--- src/rtl/arm7tdmi_pkg.sv ---
// rtl/arm7tdmi_pkg.sv - ARM-state decode types, class match constants and helpers
package arm7tdmi_pkg;

    typedef enum logic [3:0] {
        CLS_NOP     = 4'd0,
        CLS_DP      = 4'd1,
        CLS_MUL     = 4'd2,
        CLS_MULL    = 4'd3,
        CLS_SWP     = 4'd4,
        CLS_BX      = 4'd5,
        CLS_LDR_STR = 4'd6,
        CLS_LDRH    = 4'd7,
        CLS_LDM_STM = 4'd8,
        CLS_B_BL    = 4'd9,
        CLS_SWI     = 4'd10,
        CLS_COPROC  = 4'd11,
        CLS_UNDEF   = 4'd12
    } instr_class_t;

    typedef enum logic {
        S_IDLE,
        S_MULTI
    } seq_state_t;

    localparam logic [31:0] MUL_MASK   = 32'h0FC0_00F0;
    localparam logic [31:0] MUL_MATCH  = 32'h0000_0090;
    localparam logic [31:0] MULL_MASK  = 32'h0F80_00F0;
    localparam logic [31:0] MULL_MATCH = 32'h0080_0090;
    localparam logic [31:0] SWP_MASK   = 32'h0FB0_0FF0;
    localparam logic [31:0] SWP_MATCH  = 32'h0100_0090;
    localparam logic [31:0] BX_MASK    = 32'h0FFF_FFF0;
    localparam logic [31:0] BX_MATCH   = 32'h012F_FF10;
    localparam logic [31:0] HW_MASK    = 32'h0E00_0090;
    localparam logic [31:0] HW_MATCH   = 32'h0000_0090;

    localparam logic [3:0] COND_AL = 4'hE;

    typedef struct packed {
        instr_class_t cls;
        logic [3:0]   cond;
        logic [3:0]   rn;
        logic [3:0]   rd;
        logic [3:0]   rm;
        logic [3:0]   rs;
        logic [3:0]   alu_op;
        logic         set_flags;
        logic [31:0]  imm;
        logic         imm_valid;
        logic         load;
        logic         store;
        logic         pre;
        logic         up;
        logic         byte_sel;
        logic         wb;
        logic [3:0]   xfer_reg;
        logic         xfer_first;
        logic         xfer_last;
        logic [4:0]   xfer_count;
    } dec_bundle_t;

    function automatic logic [31:0] ror32(input logic [31:0] x, input logic [4:0] sh);
        logic [63:0] dbl;
        dbl = {x, x} >> sh;
        return dbl[31:0];
    endfunction

    // Earlier tests win: the multiply/swap/halfword encodings overlap the DP space.
    function automatic instr_class_t classify(input logic [31:0] i);
        instr_class_t c;
        if ((i & MUL_MASK) == MUL_MATCH)                          c = CLS_MUL;
        else if ((i & MULL_MASK) == MULL_MATCH)                   c = CLS_MULL;
        else if ((i & SWP_MASK) == SWP_MATCH)                     c = CLS_SWP;
        else if ((i & BX_MASK) == BX_MATCH)                       c = CLS_BX;
        else if ((i & HW_MASK) == HW_MATCH && i[6:5] != 2'b00)    c = CLS_LDRH;
        else if (i[27:26] == 2'b00)                               c = CLS_DP;
        else if (i[27:26] == 2'b01 && !(i[25] && i[4]))           c = CLS_LDR_STR;
        else if (i[27:25] == 3'b100)                              c = CLS_LDM_STM;
        else if (i[27:25] == 3'b101)                              c = CLS_B_BL;
        else if (i[27:25] == 3'b110 || i[27:24] == 4'b1110)       c = CLS_COPROC;
        else if (i[27:24] == 4'b1111)                             c = CLS_SWI;
        else                                                      c = CLS_UNDEF;
        return c;
    endfunction

endpackage

--- src/rtl/arm7tdmi_reglist_seq.sv ---
// rtl/arm7tdmi_reglist_seq.sv - LDM/STM register-list walker: priority encoder, clear-lowest-bit, popcount
module arm7tdmi_reglist_seq (
    input  logic        clk,
    input  logic        rst_n,
    input  logic [15:0] list_in,
    input  logic        load,
    input  logic        advance,
    input  logic        clear,
    output logic [3:0]  first_reg,
    output logic [4:0]  list_count,
    output logic        multi,
    output logic [3:0]  next_reg,
    output logic        next_last
);

    logic [15:0] remaining;
    logic [4:0]  pop;

    always_comb begin
        first_reg = 4'd15;
        next_reg  = 4'd0;
        pop       = 5'd0;
        for (int i = 15; i >= 0; i--) begin
            if (list_in[i])   first_reg = 4'(i);
            if (remaining[i]) next_reg  = 4'(i);
        end
        for (int i = 0; i < 16; i++) begin
            pop = pop + {4'b0, list_in[i]};
        end
    end

    // An empty list still transfers r15 once, so it counts as one.
    assign list_count = (pop == 5'd0) ? 5'd1 : pop;
    assign multi      = (pop > 5'd1);
    assign next_last  = ((remaining & (remaining - 16'd1)) == 16'd0);

    always_ff @(posedge clk or negedge rst_n) begin
        if (!rst_n) begin
            remaining <= '0;
        end else if (clear) begin
            remaining <= '0;
        end else if (load) begin
            remaining <= list_in & (list_in - 16'd1);
        end else if (advance) begin
            remaining <= remaining & (remaining - 16'd1);
        end
    end

endmodule

--- src/rtl/arm7tdmi_decode.sv ---
// rtl/arm7tdmi_decode.sv - ARM-state decode stage with LDM/STM micro-op sequencing; ARM7TDMI_DECODE_PERF_EN adds perf counters
module arm7tdmi_decode
    import arm7tdmi_pkg::*;
#(
    parameter int XLEN = 32
) (
    input  logic            clk,
    input  logic            rst_n,
    input  logic [31:0]     instruction,
    input  logic [XLEN-1:0] pc_in,
    input  logic            instr_valid,
    input  logic            thumb_mode,
    input  logic            stall,
    input  logic            flush,
    output logic            decode_busy,
    output logic            dec_valid,
    output logic [XLEN-1:0] dec_pc,
    output logic [3:0]      dec_class,
    output logic [3:0]      dec_cond,
    output logic [3:0]      dec_rn,
    output logic [3:0]      dec_rd,
    output logic [3:0]      dec_rm,
    output logic [3:0]      dec_rs,
    output logic [3:0]      dec_alu_op,
    output logic            dec_set_flags,
    output logic [31:0]     dec_imm,
    output logic            dec_imm_valid,
    output logic            dec_load,
    output logic            dec_store,
    output logic            dec_pre,
    output logic            dec_up,
    output logic            dec_byte,
    output logic            dec_wb,
    output logic [3:0]      dec_xfer_reg,
    output logic            dec_xfer_first,
    output logic            dec_xfer_last,
    output logic [4:0]      dec_xfer_count
`ifdef ARM7TDMI_DECODE_PERF_EN
    ,
    output logic [31:0]     perf_decoded,
    output logic [31:0]     perf_busy_cycles
`endif
);

    seq_state_t      state, state_next;
    instr_class_t    cls;
    dec_bundle_t     d, q;
    logic [XLEN-1:0] q_pc;
    logic            accept, seq_load, seq_advance;
    logic [3:0]      first_reg, next_reg;
    logic [4:0]      list_count;
    logic            multi, next_last;

    assign decode_busy = (state == S_MULTI);
    assign accept      = instr_valid && !stall && !decode_busy && !flush;
    assign seq_load    = accept && (cls == CLS_LDM_STM);
    assign seq_advance = decode_busy && !stall && !flush;

    arm7tdmi_reglist_seq u_seq (
        .clk        (clk),
        .rst_n      (rst_n),
        .list_in    (instruction[15:0]),
        .load       (seq_load),
        .advance    (seq_advance),
        .clear      (flush),
        .first_reg  (first_reg),
        .list_count (list_count),
        .multi      (multi),
        .next_reg   (next_reg),
        .next_last  (next_last)
    );

    always_ff @(posedge clk or negedge rst_n) begin
        if (!rst_n) state <= S_IDLE;
        else        state <= state_next;
    end

    always_comb begin
        state_next = state;
        if (flush)                          state_next = S_IDLE;
        else if (seq_load && multi)         state_next = S_MULTI;
        else if (seq_advance && next_last)  state_next = S_IDLE;
    end

    // Thumb words get condition AL so execute always takes the UNDEF trap.
    always_comb begin
        cls          = thumb_mode ? CLS_UNDEF : classify(instruction);
        d            = '0;
        d.cls        = cls;
        d.cond       = thumb_mode ? COND_AL : instruction[31:28];
        d.xfer_first = 1'b1;
        d.xfer_last  = 1'b1;
        case (cls)
            CLS_DP: begin
                d.rn        = instruction[19:16];
                d.rd        = instruction[15:12];
                d.alu_op    = instruction[24:21];
                d.set_flags = instruction[20];
                if (instruction[25]) begin
                    d.imm       = ror32({24'h0, instruction[7:0]}, {instruction[11:8], 1'b0});
                    d.imm_valid = 1'b1;
                end else begin
                    d.rm = instruction[3:0];
                    if (instruction[4]) d.rs = instruction[11:8];
                end
            end
            CLS_MUL, CLS_MULL: begin
                d.rd        = instruction[19:16];
                d.rn        = instruction[15:12];
                d.rs        = instruction[11:8];
                d.rm        = instruction[3:0];
                d.set_flags = instruction[20];
            end
            CLS_SWP: begin
                d.rn       = instruction[19:16];
                d.rd       = instruction[15:12];
                d.rm       = instruction[3:0];
                d.byte_sel = instruction[22];
                d.load     = 1'b1;
                d.store    = 1'b1;
            end
            CLS_BX: d.rm = instruction[3:0];
            CLS_LDRH: begin
                d.rn        = instruction[19:16];
                d.rd        = instruction[15:12];
                d.pre       = instruction[24];
                d.up        = instruction[23];
                d.wb        = instruction[21];
                d.load      = instruction[20];
                d.store     = !instruction[20];
                d.imm_valid = instruction[22];
                if (instruction[22]) d.imm = {24'h0, instruction[11:8], instruction[3:0]};
                else                 d.rm  = instruction[3:0];
            end
            CLS_LDR_STR: begin
                d.rn        = instruction[19:16];
                d.rd        = instruction[15:12];
                d.pre       = instruction[24];
                d.up        = instruction[23];
                d.byte_sel  = instruction[22];
                d.wb        = instruction[21];
                d.load      = instruction[20];
                d.store     = !instruction[20];
                d.imm_valid = !instruction[25];
                if (instruction[25]) d.rm  = instruction[3:0];
                else                 d.imm = {20'h0, instruction[11:0]};
            end
            CLS_LDM_STM: begin
                d.rn         = instruction[19:16];
                d.pre        = instruction[24];
                d.up         = instruction[23];
                d.wb         = instruction[21];
                d.load       = instruction[20];
                d.store      = !instruction[20];
                d.xfer_reg   = first_reg;
                d.xfer_count = list_count;
                d.xfer_last  = !multi;
            end
            CLS_B_BL: begin
                d.imm       = {{6{instruction[23]}}, instruction[23:0], 2'b00};
                d.imm_valid = 1'b1;
                d.wb        = instruction[24];
            end
            default: ;
        endcase
    end

    // Follow-on micro-ops only rewrite the per-transfer fields; everything else holds.
    always_ff @(posedge clk or negedge rst_n) begin
        if (!rst_n) begin
            q         <= '0;
            q_pc      <= '0;
            dec_valid <= 1'b0;
        end else if (flush) begin
            dec_valid <= 1'b0;
        end else if (!stall) begin
            if (accept) begin
                q         <= d;
                q_pc      <= pc_in;
                dec_valid <= 1'b1;
            end else if (decode_busy) begin
                q.xfer_reg   <= next_reg;
                q.xfer_first <= 1'b0;
                q.xfer_last  <= next_last;
                q.wb         <= 1'b0;
                dec_valid    <= 1'b1;
            end else begin
                dec_valid <= 1'b0;
            end
        end
    end

    assign dec_pc         = q_pc;
    assign dec_class      = q.cls;
    assign dec_cond       = q.cond;
    assign dec_rn         = q.rn;
    assign dec_rd         = q.rd;
    assign dec_rm         = q.rm;
    assign dec_rs         = q.rs;
    assign dec_alu_op     = q.alu_op;
    assign dec_set_flags  = q.set_flags;
    assign dec_imm        = q.imm;
    assign dec_imm_valid  = q.imm_valid;
    assign dec_load       = q.load;
    assign dec_store      = q.store;
    assign dec_pre        = q.pre;
    assign dec_up         = q.up;
    assign dec_byte       = q.byte_sel;
    assign dec_wb         = q.wb;
    assign dec_xfer_reg   = q.xfer_reg;
    assign dec_xfer_first = q.xfer_first;
    assign dec_xfer_last  = q.xfer_last;
    assign dec_xfer_count = q.xfer_count;

`ifdef ARM7TDMI_DECODE_PERF_EN
    always_ff @(posedge clk or negedge rst_n) begin
        if (!rst_n) begin
            perf_decoded     <= '0;
            perf_busy_cycles <= '0;
        end else begin
            if (accept)      perf_decoded     <= perf_decoded + 32'd1;
            if (decode_busy) perf_busy_cycles <= perf_busy_cycles + 32'd1;
        end
    end
`endif

endmodule

--- config.mk ---
export PLATFORM = ihp-sg13g2
export DESIGN_NAME = arm7tdmi_decode
export DESIGN_NICKNAME = d
export VERILOG_FILES = /design/src/rtl/arm7tdmi_pkg.sv /design/src/rtl/arm7tdmi_reglist_seq.sv /design/src/rtl/arm7tdmi_decode.sv
export SDC_FILE = /design/constraint.sdc
export NUM_CORES = 1
export LEC_CHECK = 0
export BUFFER_PORTS_ARGS = -buffer_cell sg13g2_buf_2
export CORE_MARGIN = 22
export CORE_UTILIZATION = 55
export DETAILED_ROUTE_END_ITERATION = 8
export HOLD_SLACK_MARGIN = 0.08
export MAX_ROUTING_LAYER = Metal4
export PLACE_DENSITY = 0.88
export SYNTH_ARGS = -nofsm -noshare
export SYNTH_HDL_FRONTEND = slang
export SYNTH_SLANG_ARGS = --single-unit
--- constraint.sdc ---
create_clock -name clk -period 3.1 [get_ports clk]
set_input_delay 0.62 -clock clk [delete_from_list [all_inputs] [get_ports clk]]
set_output_delay 0.62 -clock clk [all_outputs]
set_load 0.05 [all_outputs]
=== Yosys cells after proc, flatten, opt, wreduce, memory -nomap -nowiden ===
Index checks and enable logic that the tools add are counted.

* Register bits after elaboration: 129
* Input bits: 70
* Output and inout bits: 113
* Word-level logic and storage cells: 180

* Add/subtract/negate cells: 17
* $lt $le $gt $ge: 1
* Equal/unequal tests: 21
* Shifts and indexed selects: 1
* Multiplexer cells: 77
* Bitwise logic cells: 4
* Reduce and logical (&&, ||, !) cells: 35

{| class="wikitable"
|+ Operator list
! kind !! number
|-
| 4-bit two-way mux || 38
|-
| 33-bit one-hot mux with 4 select lines || 1
|-
| 5-bit by 1-bit adder with 5-bit output || 14
|-
| 16-bit two-way mux || 3
|-
| 40-bit by 5-bit right shift with 32-bit output || 1
|-
| 33-bit two-way mux || 1
|-
| 16-bit AND || 2
|-
| 16-bit by 1-bit subtractor with 16-bit output (second input constant) || 2
|-
| 24-bit by 21-bit equality test with 1-bit output (second input constant) || 1
|-
| 3-bit two-way mux || 8
|-
| 4-bit one-hot mux with 2 select lines || 3
|-
| 4-bit by 3-bit equality test with 1-bit output (second input constant) || 4
|-
| 4-bit equality test (second input constant) || 4
|-
| 16-bit zero test || 1
|-
| 8-bit two-way mux || 2
|-
| 4-bit one-hot mux with 4 select lines || 1
|-
| 15-bit by 12-bit equality test with 1-bit output (second input constant) || 1
|-
| 7-bit two-way mux || 2
|-
| 12-bit two-way mux || 1
|-
| 1-bit logical AND || 11
|-
| 10-bit by 4-bit equality test with 1-bit output (second input constant) || 1
|-
| 1-bit two-way mux || 10
|-
| 3-bit equality test (second input constant) || 3
|-
| 9-bit by 5-bit equality test with 1-bit output (second input constant) || 1
|-
| 24 further kinds || 40
|}

=== Longest topological paths before layout ===
Gate-level depths: netlist (run 1).

* Word-level depth: 19
* Mapped depth: 14
* Gate-level depth less buffers: 11

=== Modules after synthesis ===
A second synthesis (run 1) with hierarchy kept.

* Cell total of the unflattened synthesis: 914
* Area, all modules: 13970.5 um2

{| class="wikitable"
|+ Modules (own cells, without submodules)
! module !! instances !! cells an instance !! area each (um2) !! seq. area each (um2)
|-
| arm7tdmi_decode || 1 || 599 || 10338.1 || 5535.7
|-
| arm7tdmi_reglist_seq || 1 || 315 || 3632.4 || 734.8
|}

=== Worst setup path after synthesis (run 1) ===
No wires, ideal clock.

* Path kind: input-to-reg
* Start: input port instruction[2]
* End: register q, in the netlist dec_xfer_count[3]
* Setup time: 127 ps
* Data arrival time: 2314 ps
* Data required time: 2973 ps
* Path slack: 659 ps
* Stages: 13
* Buffers on the path: 2
* Cells stage by stage: buf_8 -> xor2_1 -> xnor2_1 -> buf_8 -> xnor2_1 -> nand2_2 -> a221oi_1 -> nand4_1 -> xnor2_1 -> a221oi_1 -> nor4_2 -> a22oi_1 -> o21ai_1

* Longest elaborated chain between the ends: 17

{| class="wikitable"
|+ Ends and longest elaborated chain
! item !! RTL line !! RTL
|-
| start, declared || arm7tdmi_decode.sv:9 || <nowiki>input logic [31:0] instruction,</nowiki>
|-
| 5-bit by 1-bit adder with 5-bit output * (14 in series) || arm7tdmi_reglist_seq.sv:28 || <nowiki>pop = pop + {4'b0, list_in[i]};</nowiki>
|-
| 5-bit zero test || arm7tdmi_reglist_seq.sv:33 || <nowiki>assign list_count = (pop == 5'd0) ? 5'd1 : pop;</nowiki>
|-
| 5-bit two-way mux * || arm7tdmi_reglist_seq.sv:33 ||
|-
| 6-bit two-way mux * || arm7tdmi_decode.sv:93 || <nowiki>case (cls)</nowiki>
|-
| end, declared || arm7tdmi_decode.sv:47 || <nowiki>dec_bundle_t d, q;</nowiki>
|}

Every way passes the cells marked *; elsewhere a longest branch is shown, timed or not.
A chain may end at the register's enable or synchronous reset.

=== Worst setup path after layout (run 1) ===
* Start: input port instruction[1]
* End: register q, in the netlist dec_xfer_count[3]

* Longest elaborated chain between the ends: 18

{| class="wikitable"
|+ Ends and longest elaborated chain
! item !! RTL line
|-
| 1-bit by 1-bit adder with 2-bit output * || arm7tdmi_reglist_seq.sv:28
|-
| 5-bit by 1-bit adder with 5-bit output * (14 in series) || arm7tdmi_reglist_seq.sv:28
|-
| 5-bit zero test || arm7tdmi_reglist_seq.sv:33
|-
| 5-bit two-way mux * || arm7tdmi_reglist_seq.sv:33
|-
| 6-bit two-way mux * || arm7tdmi_decode.sv:93
|}

Marked as above.

==> results.cfg, run 1 <==
[layout]
layout_commonest_cell = buf_2
finalNetCount = 1244
mostFrequentLayoutCells = buf_2, dfrbpq_1, o21ai_1
area_growth_pct = 22.9
post_route_cells_drive_above_1_share_pct = 20.4
finish.utilization_pct = 69.2
antenna_cells = 0

[clocking]
cts_made_buffers = 49
tritoncts = done
clkSlewWorstSetupHoldPaths_ns = 0.03
clock_latency_reported_for_the_late_side_of_the_worst_skew_pair_ns = 0.37
cts_max_level = 5
clockRootBuffer = buf_8
max-clock-path-buffers = 3
postCtsSetupBuffers = 0
cts_sinks = 128
cts_hold_buffers = 0
post_cts_resized = 0

[detailed_routing]
detail_route.wirelength.metal2_microns = 16700
drt_wl_total_microns = 35400
vias_per_cell = 6.68
drt_drc_violations_left = 0
wl_per_cell_microns = 30.2
antenna_violating_nets_post_route = 0
routed-wl-metal4_microns = 2130
drt-initial-drc-count = 590
drt_pre_antenna_iters = 4
wl_metal3_microns = 16600
detailroute.via_count = 7824

[global_routing]
pin_count_of_the_biggest_net_entering_global_routing = 17
via_count_of_the_first_global_routing_pass = 7426
grt_first_pass_wirelength_microns = 53300
grt_use_total_pct = 15.7
grt-ovfl-total = 0
antenna_found_initial = 0

[yosys]
synthesis.area_sq_um = 13800
number_of_standard_cells_after_synthesis = 930
synth-warning-count = 1
synth_cell_types = 32
synth-seq-area-share_pct = 45.5
synth_seq_cells = 128
synth.avg_cell_area_sq_um = 14.8
postSynthNetCount = 1000

[pwr]
power.switching_fraction_pct = 24.1
overall_power_uw = 5650
internal-power_uw = 4290
pwr-share-clk_pct = 38.4
p_seq_share_pct = 44.6
worst_ir_drop_vdd_v = 0.00694
power_dens_cells_nw_per_um2 = 334
comb_power_share_pct = 17.0
p_leak_uw = 0.602
switching_power_uw = 1360

[status]
failing_checks = fanout limit
run_status = finished, violations left

[floorplan]
num_tap_cells = 0
placementRows = 41
start_util_pct = 56.3
io_pins = 183
dieHeight_microns = 202
die_w_microns = 202
core_sq_um = 24500
die-area_sq_um = 40900

[place]
gpl.final_weighted_congestion = 0.782
dp_hpwl_microns = 27600
numPortBuffers = 182

[sta]
drv_fanout = 1
final_min_period_over_clock_period_pct = 78.7
timing.final.setup_violations = 0
totalNegativeSetupSlack_ns = 0
finalHoldViolations = 0
grt_setup_unrepaired = false
finalWorstPathRequiredPeriod_ns = 2.44
fin_worst_skew_ns = 0.00592
maxSlewViolCount = 0
timing_worst_slew_pin_value_ns = 0.448
max-slew-margin-rel_pct = 82.1
hold_slack_ns = 0.282
max_clock_freq_mhz = 410

[worst_setup_path]
timing.setup.critical_path_class = input port to flip-flop
rrSetupSlack_ns = 1.30
path_common_cell = o21ai_1
rr_startpoint = decode_busy
critPathCapture = dec_xfer_count[3]
timing.critical_path.cells = buf_2 > xor2_1 > xnor2_1 > buf_1 > o21ai_1 > nand4_1 > o21ai_1 > nand2_1 > xnor2_1 > a221oi_1 > nor4_2 > a22oi_1 > o21ai_1
worst_path_max_delay_cell = nor4_2
worst_r2r_path_depth = 8
crit_path_end_kind = flip-flop
critical_path_required_ns = 3.34
worstSetupStartpointType = input port
cp-startpoint = instruction[1]
critical_path_arrival_ns = 2.68
r2r-end = dec_rs[3]
cpPeakStageDelay_ns = 0.27
worstPathMaxFanout = 8

[flow_run]
drv_cap = 0

[hold_path]
hold_class = flip-flop to flip-flop
-- critical path: cells and delay by family --
| family | cells | cell delay, ns |
|---|---|---|
| AO/OA/AOI/OAI | 5 | 0.66 |
| AND/OR/NAND/NOR | 3 | 0.63 |
| XOR/XNOR | 3 | 0.50 |
| buffers and inverters | 2 | 0.27 |
-- synthesized netlist by cell type (all sizes together) --
cell type	number	area, sq um
and2	17	154
a21o	15	191
and3	6	76.2
or2	15	136
nand3b	6	76.2
a22oi	62	673
and4	1	14.5
nand3	38	345
a221oi	12	174
a21oi	61	553
or3	2	25.4
inv	64	348
xnor2	16	232
nand2b	11	99.8
or4	2	29.0
dfrbpq	128	6270
nor2	63	464
nand2	106	777
nor2b	9	81.6
mux2	43	780
nor3	20	181
xor2	2	29.0
nor4	9	109
nand4	12	131
o21ai	117	1060
buf	93	760
-- per-layer routing --
metal   GRT usage [%]  vias up  share of wire (%)
Metal1              -     3812                  -
Metal2           27.4     3632                 47
Metal3           18.5      380                 47
Metal4          0.247        0                6.0
Metal5              -        -                  0
-- worst min path at each step --
| stage | startpoint | to | slack, ns | depth (start not counted) |
|---|---|---|---|---|
| 4_1_cts | dec_up | dec_up | 0.28 | 2 |
| 3_3_place_gp | dec_cond[0] | dec_cond[0] | 0.27 | 2 |
| 5_1_grt | dec_rn[3] | dec_rn[3] | 0.30 | 2 |
| 6_report | dec_up | dec_up | 0.28 | 2 |
| 2_1_floorplan | u_seq.remaining[6] | u_seq.remaining[6] | 0.30 | 2 |
| 3_5_place_dp | dec_up | dec_up | 0.28 | 2 |
-- stage by stage --
step / std cells / setup slack, ns / instance area [sq um]
2_1_floorplan: 930 / 0.659 / 13800
3_3_place_gp: 1123 / 0.444 / 15400
3_5_place_dp: 1123 / 0.322 / 15400
4_1_cts: 1172 / 0.694 / 16900
5_1_grt: 1172 / 0.470 / 16900
6_report: 1172 / 0.660 / 16900
-- kinds of logic after synthesis --
family,share of synthesized area (%)
AND/OR/NAND/NOR,19.6
multiplexers,5.66
buffers and inverters,8.05
flip-flops,45.5
AO/OA/AOI/OAI,19.3
XOR/XNOR,1.90
-- power by group through the flow --
stage / Combinational (uW) / Clock [uW] / Sequential [uW]
floorplan: 365 / 0 / 2820
global placement: 934 / 0 / 2530
detailed placement: 950 / 0 / 2540
CTS: 959 / 2170 / 2520
global route: 1020 / 2260 / 2540
finish: 961 / 2170 / 2520
-- final cells by class --
class,instances,area [sq um]
inverters,64,348
fillers,1108,7540
clock buffers,49,1500
repair buffers,286,2420
multi-input cells,645,6400
flip-flops and latches,128,6270
(Power assumes the default switching activity.)
==> inputs of run 2 (changes only) <==
--- a/config.mk
+++ b/config.mk
@@ -7,11 +7,11 @@
 export LEC_CHECK = 0
 export BUFFER_PORTS_ARGS = -buffer_cell sg13g2_buf_2
 export CORE_MARGIN = 22
-export CORE_UTILIZATION = 55
+export CORE_UTILIZATION = 50
 export DETAILED_ROUTE_END_ITERATION = 8
 export HOLD_SLACK_MARGIN = 0.08
 export MAX_ROUTING_LAYER = Metal4
-export PLACE_DENSITY = 0.88
+export PLACE_DENSITY = 0.85
 export SYNTH_ARGS = -nofsm -noshare
 export SYNTH_HDL_FRONTEND = slang
 export SYNTH_SLANG_ARGS = --single-unit
==> constraint.sdc (replaced) <==
create_clock -name clk -period 2.2 [get_ports clk]
set_input_delay 0.44 -clock clk [delete_from_list [all_inputs] [get_ports clk]]
set_output_delay 0.44 -clock clk [all_outputs]
set_load 0.05 [all_outputs]
==> run 2 against run 1 <==
The run still ends with fanout limit unresolved. Worst hold slack worse by 0.031 ns. Power up 41%. Die area up 7.8%. Combinational power up 48%. Wire length up 1.5%. Sequential cell count unchanged. Global-route usage down 0.97 points. Largest power group unchanged.
==> results.cfg, run 2 (synthesis gave the netlist of run 1 again) <==
[global_routing]
grt_first_pass_wirelength_microns = 54100
grt_use_total_pct = 14.7
grt-ovfl-total = 0
via_count_of_the_first_global_routing_pass = 7784
pin_count_of_the_biggest_net_entering_global_routing = 17
antenna_found_initial = 0

[clocking]
max-clock-path-buffers = 3
clock_latency_reported_for_the_late_side_of_the_worst_skew_pair_ns = 0.37
clkSlewWorstSetupHoldPaths_ns = 0.02
cts_max_level = 5
clockRootBuffer = buf_8
cts_made_buffers = 49
cts_sinks = 128
tritoncts = done

[detailed_routing]
wl_per_cell_microns = 28.7
vias_per_cell = 6.37
drt_pre_antenna_iters = 5
antenna_violating_nets_post_route = 0
detail_route.wirelength.metal2_microns = 16700
detailroute.via_count = 7975
drt_wl_total_microns = 36000
drt_drc_violations_left = 0
wl_metal3_microns = 17200
routed-wl-metal4_microns = 2070
dr.max_layer_used = Metal4
drt-initial-drc-count = 554

[sta]
final_min_period_over_clock_period_pct = 95.0
timing_worst_slew_pin_value_ns = 0.569
fin_worst_skew_ns = 0.0101
max-slew-margin-rel_pct = 77.3
finalWorstPathRequiredPeriod_ns = 2.09
max_clock_freq_mhz = 479
finalHoldViolations = 0
grt_setup_unrepaired = false
timing.final.setup_violations = 0
totalNegativeSetupSlack_ns = 0
drv_fanout = 1
maxSlewViolCount = 0

[status]
run_status = finished, violations left
failing_checks = fanout limit

[hold_path]
worst_hold_path.num_cells = 2
hold_class = input port to flip-flop
worst_hold_startpoint = flush
whs_endpoint = dec_valid

[worst_setup_path]
critical_path_arrival_ns = 2.32
rr_startpoint = u_seq.remaining[3]
crit_path_end_kind = flip-flop
worstSetupStartpointType = input port
worst_r2r_path_depth = 9
rrSetupSlack_ns = 0.55
timing.setup.critical_path_class = input port to flip-flop
worstPathMaxFanout = 5
r2r-end = dec_xfer_last
critical_path_required_ns = 2.43

[floorplan]
core_sq_um = 26900
num_tap_cells = 0
die_w_microns = 210
io_pins = 183
die-area_sq_um = 44100
dieHeight_microns = 210
start_util_pct = 51.2
placementRows = 43

[pwr]
comb_power_share_pct = 17.8
p_leak_uw = 0.709
internal-power_uw = 6090
switching_power_uw = 1910
pwr-share-clk_pct = 37.8
overall_power_uw = 8000
power.switching_fraction_pct = 23.8
worst_ir_drop_vdd_v = 0.00617
p_seq_share_pct = 44.5
power_dens_cells_nw_per_um2 = 454

[layout]
layout_commonest_cell = buf_2
post_route_cells_drive_above_1_share_pct = 20.8
antenna_cells = 0
finalNetCount = 1324
area_growth_pct = 27.8
mostFrequentLayoutCells = buf_2, buf_1, dfrbpq_1
fillers = 1326
finish.utilization_pct = 65.4

[flow_run]
drv_cap = 0

[place]
gpl.final_weighted_congestion = 0.764
dp_hpwl_microns = 28100
numPortBuffers = 182
run 2: final cells by class:
class | count | area, sq um | share of cell area [%]
Clock buffer | 49 | 1500 | 8.55
Sequential cell | 128 | 6270 | 35.6
Multi-Input combinational cell | 645 | 6400 | 36.3
Timing Repair Buffer | 366 | 3080 | 17.5
Inverter | 64 | 348 | 1.98
run 2: through the flow:
step,instances,hold slack [ns],cell area (sq um),setup WS (ns)
2_1_floorplan,930,0.303,13800,0.00451
3_3_place_gp,1201,0.272,16100,-0.0226
3_5_place_dp,1201,0.276,16100,-0.164
4_1_cts,1250,0.219,17600,0.176
5_1_grt,1252,0.231,17600,0.0135
6_report,1252,0.250,17600,0.110
run 2: worst max-delay path by stage:
stage,start,cells past startpoint,end,slack [ns]
floorplan,instruction[2],13,dec_xfer_count[3],0.005
global placement,instruction[1],13,dec_xfer_count[3],-0.02
detailed placement,instruction[1],13,dec_xfer_count[3],-0.16
CTS,instruction[1],13,dec_xfer_count[3],0.18
global route,instruction[2],14,dec_xfer_count[3],0.01
finish,instruction[1],14,dec_xfer_count[3],0.11
run 2: layer usage:
| metal | global-route usage, % | vias up |
|---|---|---|
| Metal5 | - | - |
| Metal4 | 0.320 | 0 |
| Metal3 | 17.8 | 373 |
| Metal2 | 25.0 | 3642 |
| Metal1 | - | 3960 |
run 2: worst max-delay path, stage by stage:
cell and delay [ns]:
buf_2 0.07, xor2_1 0.11, xnor2_1 0.17, xnor2_1 0.23, buf_1 0.15, nor4_1 0.05, a21oi_1 0.09, nand4_1 0.17
xnor2_1 0.22, a221oi_1 0.15, nor4_2 0.16, buf_2 0.13, a22oi_1 0.08, o21ai_1 0.10
run 2: what timing repair did:
action                     4_1_cts  5_1_grt
setup buffers                    0        2
gates resized for setup          0        0
setup endpoints to repair        0        2
hold buffers                     0        0
hold endpoints to repair         0        0
run 2: power by group through the flow:
stage               clock (uW)  sequential, uW  combinational (uW)
floorplan                    0            3970                 514
global placement             0            3560                1370
detailed placement           0            3570                1390
CTS                       3030            3560                1410
global route              3150            3570                1520
finish                    3020            3560                1420
==> inputs of run 3 (changes only) <==
--- a/config.mk
+++ b/config.mk
@@ -5,6 +5,7 @@
 export SDC_FILE = /design/constraint.sdc
 export NUM_CORES = 1
 export LEC_CHECK = 0
+export ABC_AREA = 1
 export BUFFER_PORTS_ARGS = -buffer_cell sg13g2_buf_2
 export CORE_MARGIN = 22
 export CORE_UTILIZATION = 50
==> run 3 against run 2 <==
The flow still finishes with violations (fanout limit). Setup slack lost 0.058 ns. Final cell count grew 0.96%. Combinational power grew 4%. Register-to-register slack lost 0.06 ns. Clock power is essentially flat. Synthesized cell count shrank 0.97%. Sequential share of layout area grew 0.60 points. Critical path depth grew 9. First-iteration DRC count grew 13%. Sequential cell count is the same. Die area shrank 2.1%. Count of clock-buffer cells in the layout is the same. Largest power group unchanged. Highest routed layer unchanged.
==> results.cfg, run 3 <==
[sta]
max-slew-margin-rel_pct = 89.8
max_clock_freq_mhz = 466
final_min_period_over_clock_period_pct = 97.6
timing.final.setup_violations = 0
final_critical_path_setup_slack_ns = 0.0520
timing_worst_slew_pin_value_ns = 0.256
finalHoldViolations = 0
drv_fanout = 1
maxSlewViolCount = 0
finalWorstPathRequiredPeriod_ns = 2.15
fin_worst_skew_ns = 0.0141

[floorplan]
dieHeight_microns = 208
num_tap_cells = 0
die-area_sq_um = 43200
io_pins = 183
start_util_pct = 50.4
die_w_microns = 208
placementRows = 43
core_sq_um = 26600

[yosys]
main_flop_type_after_synthesis = dfrbpq_1
number_of_standard_cells_after_synthesis = 921
synth_top_area_share_pct = 46.8
synth_top_cell_by_area = dfrbpq_1
synth-warning-count = 1
synth_seq_cells = 128
ys_top_cells_by_count = dfrbpq_1, nand2_1, o21ai_1, inv_1, nor2_1
ys_top_cells_by_area = dfrbpq_1, o21ai_1, nand2_1
synth-seq-area-share_pct = 46.8
synthMostInstantiatedCell = dfrbpq_1
synth.avg_cell_area_sq_um = 14.6
postSynthNetCount = 991
synth_cell_types = 35
synthesis.area_sq_um = 13400

[layout]
layout_commonest_cell = buf_2
final-instance-count-excl-fill = 1264
mostFrequentLayoutCells = buf_2, buf_1, dfrbpq_1
antenna_cells = 0
finalNetCount = 1336
post_route_cells_drive_above_1_share_pct = 23.2
area_growth_pct = 29.0
fillers = 1347

[place]
pre_cts_ws_ns = -0.194
gpl.final_weighted_congestion = 0.691
numPortBuffers = 182
dp_hpwl_microns = 28800
placedCellCount = 1210

[clocking]
clockRootBuffer = buf_8
cts_sinks = 128
max-clock-path-buffers = 3
clock_latency_reported_for_the_late_side_of_the_worst_skew_pair_ns = 0.37
clkSlewWorstSetupHoldPaths_ns = 0.02
tritoncts = done
cts_hold_buffers = 0
cts_made_buffers = 49
cts_max_level = 5

[status]
failing_checks = fanout limit
run_status = finished, violations left

[worst_setup_path]
worst_r2r_path_depth = 9
worstSetupStartpointType = input port
timing.critical_path.cells = buf_4 > inv_4 > nand2_2 > nand2_2 > nand2_2 > nand2_2 > nand3_1 > nand2_1 > nand2_2 > nand2_1 > nand2b_2 > nand3_1 > buf_1 > inv_2 > a21oi_2 > xor2_1 > xnor2_1 > xor2_1 > nor2b_2 > nor3_2 > buf_1 > nand3b_1 > o21ai_1
critical_path_required_ns = 2.45
timing.setup.critical_path_class = input port to flip-flop
crit_buf_inv = 5
critPathTopFamily = simple AND/OR/NAND/NOR gates
crit_path_end_kind = flip-flop
critical_path_cell_count = 23
worstPathMaxFanout = 4
worst_path_max_delay_cell = nor2b_2
path_common_cell = nand2_2
cpPeakStageDelay_ns = 0.18
critical_path_arrival_ns = 2.40

[global_routing]
antenna_found_initial = 0
via_count_of_the_first_global_routing_pass = 7834
grt-ovfl-total = 0
grt_first_pass_wirelength_microns = 54000
grt_use_total_pct = 15.3
pin_count_of_the_biggest_net_entering_global_routing = 17

[hold_path]
hold_class = input port to flip-flop
worst_hold_path.num_cells = 2

[detailed_routing]
drt_drc_violations_left = 0
drt_pre_antenna_iters = 5
drt-initial-drc-count = 627
dr.max_layer_used = Metal4
drt_wl_total_microns = 36500
vias_per_cell = 6.21
detail_route.wirelength.metal2_microns = 17400
routed-wl-metal4_microns = 2790
wl_metal3_microns = 16300
antenna_violating_nets_post_route = 0
wl_per_cell_microns = 28.9
detailroute.via_count = 7845

[pwr]
p_seq_share_pct = 44.4
pwr-share-clk_pct = 37.4
switching_power_uw = 1970
comb_power_share_pct = 18.2
internal-power_uw = 6130
p_leak_uw = 0.704
worst_ir_drop_vdd_v = 0.0236
power.switching_fraction_pct = 24.3
power_dens_cells_nw_per_um2 = 468

[flow_run]
drv_cap = 0
## run 3: final cells by class
cell class | count | area (sq um) | area share, %
clock buffers | 49 | 1500 | 8.69
inverters | 115 | 671 | 3.88
repair buffers | 350 | 2970 | 17.2
flip-flops and latches | 128 | 6270 | 36.2
multi-input cells | 622 | 5890 | 34.0
## run 3: routing by layer
metal | GRT usage [%] | vias to the layer above
Metal2 | 27.4 | 3572
Metal5 | - | -
Metal3 | 17.1 | 414
Metal4 | 0.885 | 0
Metal1 | - | 3859
## run 3: timing repair
| action | 4_1_cts | 5_1_grt |
|---|---|---|
| setup buffers | 0 | 5 |
| endpoints found under the setup margin | 0 | 4 |
| resized for setup | 0 | 7 |
## run 3: kinds of logic (layout without fill, tap and decap cells)
kind of cell	Yosys count	count (layout)	synth area share (%)
compound gates	236	236	17.0
xor+xnor	13	13	1.41
buf+inv	171	514	9.47
flops	128	128	46.8
mux	34	34	4.60
simple gates	339	339	20.7
## run 3: per-stage QoR
stage          TNS (ns)  area (sq um)  hold slack [ns]  utilization, %  power, uW
6_report              0         17300            0.263            65.1       8100
5_1_grt         -0.0916         17300            0.219            65.1       8340
4_1_cts               0         17200            0.236            64.8       8090
3_5_place_dp      -1.11         15700            0.280            59.2       5050
3_3_place_gp     -0.236         15700            0.277            59.2       5020
2_1_floorplan         0         13400            0.298               -       4540
## run 3: power groups by stage
stage | clock (uW) | combinational [uW] | sequential, uW
CTS | 3040 | 1460 | 3590
global placement | 0 | 1430 | 3590
finish | 3030 | 1480 | 3590
detailed placement | 0 | 1450 | 3610
floorplan | 0 | 496 | 4050
global route | 3160 | 1570 | 3610
## run 3: path summary, 6_finish.rpt
kind,from,end,slack [ns]
worst min register to register,dec_pre,dec_pre,0.29
worst max-delay path,instruction[0],dec_xfer_count[2],0.05
worst max register to register,decode_busy,dec_imm[7],0.49
max in group asynchronous,rst_n,dec_pc[26],1.23
worst min-delay path,pc_in[25],dec_pc[25],0.26
min in group asynchronous,rst_n,dec_rm[3],0.34
